--- config.mk ---
export PLATFORM = ihp-sg13g2
export DESIGN_NAME = evm_memory_control_unit
export DESIGN_NICKNAME = d
export VERILOG_FILES = /design/src/rtl/evm_memory_control_unit.sv
export SDC_FILE = /design/constraint.sdc
export NUM_CORES = 1
export LEC_CHECK = 0
export ABC_AREA = 1
export BUFFER_PORTS_ARGS = -buffer_cell sg13g2_buf_2
export CORE_AREA = 25 25 88 91
export CTS_CLUSTER_SIZE = 4
export DETAILED_ROUTE_END_ITERATION = 6
export DIE_AREA = 0 0 113 116
export GPL_TIMING_DRIVEN = 0
export PLACE_DENSITY = 0.78
export SKIP_LAST_GASP = 1
export SLEW_MARGIN = 20
export SYNTH_ARGS = -nofsm -noshare
export SYNTH_HDL_FRONTEND = slang
export SYNTH_SLANG_ARGS = --single-unit
export TNS_END_PERCENT = 20
--- constraint.sdc ---
create_clock -name clk -period 3.3 [get_ports clk]
set_input_delay 0.33 -clock clk [delete_from_list [all_inputs] [get_ports clk]]
set_output_delay 0.33 -clock clk [all_outputs]
set_load 0.02 [all_outputs]
--- src/rtl/evm_memory_control_unit.sv ---
// ---------------------------------------------------------------------------
// evm_memory_control_unit
//
// Vote-storage and tally core of the electronic voting machine. Records at
// most one vote per registered voter (8 voters) for one of 4 candidates,
// keeps a saturating 3-bit tally per candidate and continuously reports the
// leading candidate together with that candidate's tally.
//
// Ports:
//   clk               in   1  system clock, all state changes on rising edge
//   reset             in   1  asynchronous, active-high; clears flags/tallies
//   candidate_number  in   2  candidate being voted for (0-3)
//   voter_number      in   3  ID of the voter casting the ballot (0-7)
//   vote_signal       in   1  level-sampled vote request
//   winner_candidate  out  2  index of the candidate with the highest tally
//   out_vote          out  3  tally of winner_candidate
// ---------------------------------------------------------------------------
module evm_memory_control_unit (
    input  logic       clk,
    input  logic       reset,
    input  logic [1:0] candidate_number,
    input  logic [2:0] voter_number,
    input  logic       vote_signal,
    output logic [1:0] winner_candidate,
    output logic [2:0] out_vote
);

    logic [7:0] voted;
    logic [2:0] tally [4];
    logic       accept;
    logic [1:0] best_idx;
    logic [2:0] best_val;

    // Tallies hold at 7 so an eighth vote for one candidate never wraps.
    function automatic logic [2:0] sat_inc(input logic [2:0] v);
        return (v == 3'd7) ? v : v + 3'd1;
    endfunction

    // The voter flag makes a held strobe or a repeat voter idempotent.
    assign accept = vote_signal && !voted[voter_number];

    always_ff @(posedge clk or posedge reset) begin
        if (reset) begin
            voted <= '0;
            for (int i = 0; i < 4; i++) begin
                tally[i] <= '0;
            end
        end else if (accept) begin
            voted[voter_number]     <= 1'b1;
            tally[candidate_number] <= sat_inc(tally[candidate_number]);
        end
    end

    // Strict greater-than while scanning upward keeps ties on the lowest index.
    always_comb begin
        best_idx = 2'd0;
        best_val = tally[0];
        for (int i = 1; i < 4; i++) begin
            if (tally[i] > best_val) begin
                best_idx = 2'(i);
                best_val = tally[i];
            end
        end
    end

    assign winner_candidate = best_idx;
    assign out_vote         = best_val;

endmodule

Word level (Yosys, flattened, before mapping)
Index checks and enable logic that the tools add are counted.
Word-level totals
  flip-flop bits (word level): 20
  output and inout port bits: 5
  word-level logic and storage cells: 37
Cells by class
  add/subtract/negate cells: 1
  magnitude comparators: 7
  equal/unequal tests: 1
  mux-type cells: 17
  bitwise operators: 2
  reduce and logical (&&, ||, !) cells: 4
Operators with widths (number)
  2-to-1 mux 3 bit: 7
  bitwise mux 12 bit: 1
  > comparator 3 bit: 3
  OR 8 bit: 1
  binary-select mux 3 bit (select 2 bit): 1
  demux 3 bit (select 2 bit): 1
  < comparator 3 x 4 -> 1 bit, second input constant: 1
  2-to-1 mux 2 bit: 2
  adder 3 x 1 -> 3 bit, second input constant: 1
  binary-select mux 1 bit (select 3 bit): 1
  demux 1 bit (select 3 bit): 1
  == test 3 bit, second input constant: 1
  greater-or-equal comparator 3 x 1 -> 1 bit, second input constant: 1
  greater-or-equal comparator 3 bit, second input constant: 1
  logical AND 1 bit: 3
  < comparator 3 x 1 -> 1 bit, second input constant: 1
  2-to-1 mux 1 bit: 3
  inverter 2 -> 3 bit: 1
  zero test 1 bit: 1

Logic depth before layout (Yosys ltp)
Gate-level depths: netlist of run 1.
  depth in word-level cells: 7
  gate-level depth with buffers: 14
  depth with buffers taken out: 14

Worst setup path after synthesis of run 1
No wires, ideal clock.
  path kind: reg-to-output
  from: register tally[8] (netlist name)
  to: output out_vote[1]
  arrival: 1.038 ns
  setup slack: 1.932 ns
  cell stages (with the launch flop): 12
  buffers on the path: 0
  cells stage by stage: dfrbpq_1 inv_4 nand2_2 nand3_1 nand2_2 nand2_2 nand3_1 nand2_2 nor2_2 nor2_2 nor2_2 mux2_1
On the way
  longest elaborated chain between the ends: 6
Ends and longest elaborated chain
  start, declared: line 29  | logic [2:0] tally [4];
  start signal, assigned by index: line 50  | tally[candidate_number] <= sat_inc(tally[candidate_number]);
  > comparator 3 bit: line 59  | if (tally[i] > best_val) begin
  2-to-1 mux 3 bit *: line 59
  > comparator 3 bit: line 59
  2-to-1 mux 3 bit *: line 59
  > comparator 3 bit: line 59
  2-to-1 mux 3 bit *: line 59
  end, declared: line 25  | output logic [2:0] out_vote
Every way passes the cells marked *; elsewhere a longest branch is shown, timed or not.

Worst setup path after layout of run 1
  from: register tally[8] (netlist name)
  to: output winner_candidate[0]
On the way
  longest elaborated chain between the ends: 6
  elaborated cells on any way between the ends: 8
  those cells by class: 3 x order compare; 5 x mux
Ends and longest elaborated chain
  > comparator 3 bit: line 59
  2-to-1 mux 3 bit: line 59
  > comparator 3 bit: line 59
  2-to-1 mux 3 bit: line 59
  > comparator 3 bit: line 59
  2-to-1 mux 2 bit *: line 59
  end, declared: line 24  | output logic [1:0] winner_candidate,
Marked as above.

==> flow_metrics.py, run 1 <==
metrics = {
    "setup_path": {
        "path_buf_inv": 2,
        "worstSetupEndpointType": "primary output",
        "cpPeakStageDelay_ns": 0.25,
        "cp_max_fo": 4,
        "required_ns": 2.97,
        "slowest_stage": "dfrbpq_1",
        "startpoint_type": "flip-flop",
        "cp_cell_sequence": "inv_4 -> nand2_2 -> nand3_1 -> nand2_2 -> nand2_2 -> nand3_1 -> nand2_2 -> nand2_1 -> nand2_1 -> a21oi_1 -> nand2_2 -> nand2_1 -> buf_2",
        "cp.arrival_ns": 1.42,
        "path_class": "reg -> out",
        "path_common_cell": "nand2_2",
        "r2r_slack_ns": 1.96,
        "crit_family": "simple AND/OR/NAND/NOR gates",
    },
    "route": {
        "via_per_inst": 5.71,
        "drt_first_pass_iters": 4,
        "drc": 0,
        "wire_per_inst_um": 19.7,
        "route.vias.total": 1085,
        "drt_first_iter_violations": 79,
        "routed_wl_um": 3750,
        "drtAntennaViolNets": 0,
        "wl_metal4_um": 63,
        "wl_metal2_um": 2240,
        "metal3WireLength_um": 1440,
    },
    "placed_design": {
        "hpwlAfterDp_um": 3020,
        "gp_congestion": 0.494,
        "numPlacedInstances": 185,
        "io_buffers": 12,
        "pre_cts_ws_ns": 1.69,
    },
    "timing": {
        "maxSlewHeadroom_pct": 91.2,
        "fin_tns_setup_ns": 0,
        "fmax_mhz": 570,
        "tightest_slew_ns": 0.219,
        "fin_ws_ns": 1.55,
        "setup_viol": 0,
        "maxSlewViolCount": 0,
        "drv_fanout": 0,
        "clock_skew_ns": 0.00627,
        "rsz0062_at_grt": "false",
        "timing.final.crit_period_ns": 1.75,
        "finalHoldViolCount": 0,
        "period_share_pct": 53.2,
        "whs_ns": 0.289,
    },
    "final_layout": {
        "final_cells": 190,
        "multi_input_area_um2": 1160,
        "antenna_cells": 0,
        "syn_to_final_growth_pct": 7.96,
        "nFillCells": 232,
        "regArea_um2": 980,
        "fin_nets": 200,
        "drive_gt1_share_pct": 24.2,
    },
    "floorplan": {
        "core_um2": 4010,
        "rows": 17,
        "initial_core_util_pct": 57.4,
        "die_w_um": 113,
        "io_pins": 13,
        "die_area_um2": 13100,
        "die_h_um": 116,
        "n_tap_cell": 0,
    },
    "global_routing": {
        "grt_overflow": 0,
        "metal2_usage_pct": 12.1,
        "grt_pass1_wl_um": 6320,
        "grt_max_degree": 9,
        "antenna_found_initial": 0,
        "grt_pass1_vias": 1080,
        "grt-busiest-layer": "Metal2",
        "gr-usage-metal3_pct": 5.82,
        "grt_util_metal4_pct": 0,
        "track_usage_pct": 4.32,
    },
    "outcome": {
        "status": "complete, no violations",
    },
    "cts": {
        "clock_latency_ns": 0.19,
        "post_cts_resized": 0,
        "clock-sinks": 20,
        "numCtsBuffers": 5,
        "ctsHoldBuffers": 0,
        "path_clk_slew_ns": 0.05,
        "cts_tree": "done",
        "cts_root_buffer": "buf_2",
        "cts_buffer_depth": 2,
        "htreeDepth": 2,
        "cts_setup_buffers": 0,
    },
    "yosys": {
        "syn_avg_cell_area_um2": 13.6,
        "synthFlopType": "dfrbpq_1",
        "ys_seq_elements": 20,
        "syn_nets": 177,
        "ys_warn_count": 1,
        "syn-cell-area_um2": 2300,
        "syn_inst": 169,
        "ys_types": 22,
        "synth-seq-area-share_pct": 42.6,
    },
    "power": {
        "power_density_nw_per_um2": 404,
        "vdd_drop_max_mv": 4.20,
        "leakage_nw": 105,
    },
    "job": {
        "maxCapViolations": 0,
    },
    "min_path": {
        "worstHoldPathType": "reg -> reg",
    },
}
==> cell usage in the layout (no fill, tap or decap), types with 3 or more instances in the layout <==
master / instances
nand2_1: 37
dfrbpq_1: 20
buf_2: 17
inv_1: 16
o21ai_1: 15
nand3_1: 14
nand2b_1: 11
nand2_2: 10
nor2_1: 9
nor3_1: 5
a22oi_1: 5
nor2_2: 5
inv_4: 4
buf_1: 4
nor2b_2: 3
mux2_1: 3
inv_2: 3
==> worst register-to-register path, stage delays in order (launching register included) <==
cell	delay, ns
dfrbpq_1	0.18
inv_1	0.05
nor2_1	0.05
nor4_2	0.15
nand3_1	0.20
buf_4	0.13
buf_1	0.16
nor2b_2	0.15
nand2_1	0.07
o21ai_1	0.05
==> final timing paths <==
kind / from / end / cells after the start
hold reg to reg: voted[2] / voted[2] / 1
setup / recovery: tally[8] / winner_candidate[0] / 13
hold / removal: voted[2] / voted[2] / 1
setup reg to reg: voted[4] / tally[8] / 9
min in group asynchronous: reset / tally[3] / 3
max in group asynchronous: reset / voted[7] / 4
==> flip-flops by register name, indices dropped and copies added (netlist names) <==
signal,count
tally,12
voted,8
==> per-stage QoR <==
stage	power (mW)	area (um^2)	utilization, %
3_3_place_gp	0.915	2410	60.1
6_report	1.00	2490	62.0
4_1_cts	1.01	2490	62.0
5_1_grt	1.08	2490	62.0
2_1_floorplan	0.797	2300	-
3_5_place_dp	0.933	2440	60.9
==> area by class of cell <==
type	count	area share, %
multi-input combinational	125	46.5
timing repair buffer	16	5.55
buffer	1	0.584
inverter	23	6.13
sequential	20	39.4
clock buffer	5	1.82
==> logic make-up (layout without fill, tap and decap cells) <==
kind of cell / Yosys count / after routing / synth area share (%)
AO/OA/AOI/OAI: 24 / 24 / 10.3
buffers and inverters: 24 / 45 / 7.25
flip-flops: 20 / 20 / 42.6
multiplexers: 3 / 3 / 2.36
AND/OR/NAND/NOR: 98 / 98 / 37.5
==> routing by layer <==
layer	up-vias	part of all wire, %
Metal1	603	-
Metal2	468	60
Metal3	14	38
Metal4	0	1.7
Metal5	-	0
==> cell usage after synthesis, types with 4 or more instances <==
cell type	count	area share [%]
inv_1	16	3.8
nand2_1	37	12
o21ai_1	15	5.9
nand2b_1	11	4.3
inv_4	4	1.9
nor2_1	9	2.8
nand2_2	10	4.7
dfrbpq_1	20	43
nor2_2	5	2.4
nand3_1	14	5.5
a22oi_1	5	2.4
nor3_1	5	2.0
==> where the power goes <==
group / internal [mW] / switching (mW) / total (mW)
Combinational: 0.177 / 0.280 / 0.457
Clock: 0.0301 / 0.0495 / 0.0797
Sequential: 0.419 / 0.0492 / 0.468
Total: 0.626 / 0.378 / 1.00
Note: power is estimated with default switching activity, not from simulation.
==> run 2: changes to the inputs <==
Settings changed: CORE_AREA 25 25 88 91 to not set, CORE_MARGIN set to 25, CORE_UTILIZATION set to 53, DIE_AREA 0 0 113 116 to not set, PLACE_DENSITY 0.78 to 0.74.
Clock period 3.3 ns to 1.5 ns, I/O delays scaled along.
==> flow_metrics.py, run 2 (synthesized netlist as in run 1, its figures left out) <==
metrics = {
    "outcome": {
        "status": "finished with violations",
        "violations": "setup timing",
    },
    "route": {
        "drt_first_pass_iters": 4,
        "metal3WireLength_um": 1690,
        "wl_metal4_um": 155,
        "wire_per_inst_um": 20.7,
        "via_per_inst": 5.91,
        "routed_wl_um": 4200,
        "drtAntennaViolNets": 0,
        "drc": 0,
        "drt_first_iter_violations": 57,
        "route.vias.total": 1200,
        "wl_metal2_um": 2360,
    },
    "final_layout": {
        "final_cells": 203,
        "final_common_cell": "nand2_1",
        "drive_gt1_share_pct": 27.1,
        "largest_reg_flops": 12,
        "antenna_cells": 0,
        "final_area_um2": 2610,
        "reg_top3": "tally x12, voted x8",
        "top_register": "tally",
        "fin_nets": 213,
        "nFillCells": 223,
        "most-common-layout-cells": "nand2_1 (36), buf_2 (18), inv_1 (16)",
        "syn_to_final_growth_pct": 13.2,
        "postLayoutCoreUtil_pct": 62.2,
    },
    "setup_path": {
        "r2r.worst_path.cells": 9,
        "startpoint_type": "flip-flop",
        "worstSetupEndpointType": "primary output",
        "cp.arrival_ns": 1.36,
        "required_ns": 1.35,
        "r2r_start": "voted[3]",
        "path_class": "reg -> out",
        "r2r-end": "tally[8]",
        "r2r_slack_ns": 0.20,
        "cp_max_fo": 3,
    },
    "global_routing": {
        "grt_max_degree": 9,
        "grt_overflow": 0,
        "antenna_found_initial": 0,
        "grt_pass1_wl_um": 7010,
        "track_usage_pct": 4.48,
        "grt_pass1_vias": 1171,
    },
    "power": {
        "power_density_nw_per_um2": 903,
        "leakage_nw": 113,
        "clkPwrFrac_pct": 7.5,
        "switching_share_pct": 37.3,
        "p_seq_share_pct": 43.8,
        "power.switching_mw": 0.877,
        "p_int_mw": 1.48,
        "share_comb_of_total_power_pct": 48.7,
        "vdd_drop_max_mv": 8.11,
    },
    "timing": {
        "fin_tns_setup_ns": -0.0238,
        "period_share_pct": 101,
        "maxSlewHeadroom_pct": 90.3,
        "rsz0062_at_grt": "true",
        "maxSlewViolCount": 0,
        "tightest_slew_ns": 0.243,
        "finalHoldViolCount": 0,
        "whs_ns": 0.199,
        "timing.final.crit_period_ns": 1.51,
        "clock_skew_ns": 0.00265,
        "drv_fanout": 0,
        "fin_ws_ns": -0.0115,
        "fmax_mhz": 662,
        "setup_viol": 3,
    },
    "cts": {
        "cts_tree": "done",
        "clock-sinks": 20,
        "ctsHoldBuffers": 0,
        "cts_root_buffer": "buf_2",
        "htreeDepth": 2,
        "numCtsBuffers": 5,
        "cts_buffer_depth": 2,
        "path_clk_slew_ns": 0.06,
        "clock_latency_ns": 0.19,
    },
    "floorplan": {
        "die_w_um": 116,
        "core_um2": 4190,
        "die_h_um": 116,
        "initial_core_util_pct": 54.9,
        "io_pins": 13,
        "n_tap_cell": 0,
        "die_area_um2": 13400,
        "rows": 17,
    },
    "placed_design": {
        "hpwlAfterDp_um": 3210,
        "gp_congestion": 0.479,
        "dpl_cell_area_um2": 2440,
        "numPlacedInstances": 185,
        "io_buffers": 12,
    },
    "min_path": {
        "worstHoldPathType": "in -> reg",
        "holdCritStartpoint": "voter_number[1]",
        "holdPathEnd": "voted[3]",
        "min_path_cells": 3,
    },
    "job": {
        "maxCapViolations": 0,
    },
}
## run 2: final cells by class
| cell class | instances | area [um^2] | area share [%] |
|---|---|---|---|
| multi-input cells | 125 | 1160 | 44.5 |
| inverters | 23 | 156 | 5.98 |
| flip-flops and latches | 20 | 991 | 38.0 |
| clock buffers | 5 | 45.4 | 1.74 |
| repair buffers | 29 | 241 | 9.26 |
| plain buffers | 1 | 14.5 | 0.557 |
## run 2: timing repair
action,in CTS,in global routing
setup buffers,11,2
setup endpoints to repair,4,4
endpoints found under the hold margin,0,0
pin swaps,7,2
resized for setup,8,0
## run 2: metrics by stage
stage	power [mW]	worst slack (ns)
floorplan	1.75	0.312
global placement	2.01	0.172
detailed placement	2.06	0.0811
CTS	2.36	-0.00842
global route	2.53	-0.163
finish	2.35	-0.0115
## run 2: power groups by stage
stage          logic (mW)  clock network (mW)  registers [mW]
6_report             1.15               0.177            1.03
5_1_grt              1.28               0.202            1.05
4_1_cts              1.14               0.186            1.03
3_5_place_dp         1.01                   0            1.04
3_3_place_gp        0.974                   0            1.04
2_1_floorplan       0.744                   0            1.01
## run 2: worst max-delay path by stage
| stage | from | end | cells after the start |
|---|---|---|---|
| after floorplan | tally[8] | out_vote[1] | 11 |
| after CTS | tally[7] | winner_candidate[0] | 15 |
| after detailed placement | voter_number[0] | tally[1] | 11 |
| after global routing | tally[6] | winner_candidate[0] | 15 |
| final | tally[6] | winner_candidate[0] | 15 |
| after global placement | tally[8] | out_vote[1] | 12 |
## run 2: worst max-delay path, cell delays in order, from the launching register on
cell      delay (ns)
dfrbpq_2        0.20
inv_2           0.03
nor2_2          0.04
nand3_1         0.15
nand2_2         0.08
nand2_2         0.06
nand3_1         0.07
nand2_2         0.08
nor2_2          0.06
nor2_2          0.04
nor2_2          0.08
inv_2           0.04
nand2_2         0.04
nand2_2         0.06
nand2_1         0.04
buf_2           0.10
## run 2: metal layers
layer / up-vias / GRT usage [%] / share of wire [%]
Metal1: 631 / - / -
Metal2: 531 / 12.2 / 56
Metal3: 38 / 6.37 / 40
Metal4: 0 / 0 / 3.7
Metal5: - / 0 / 0
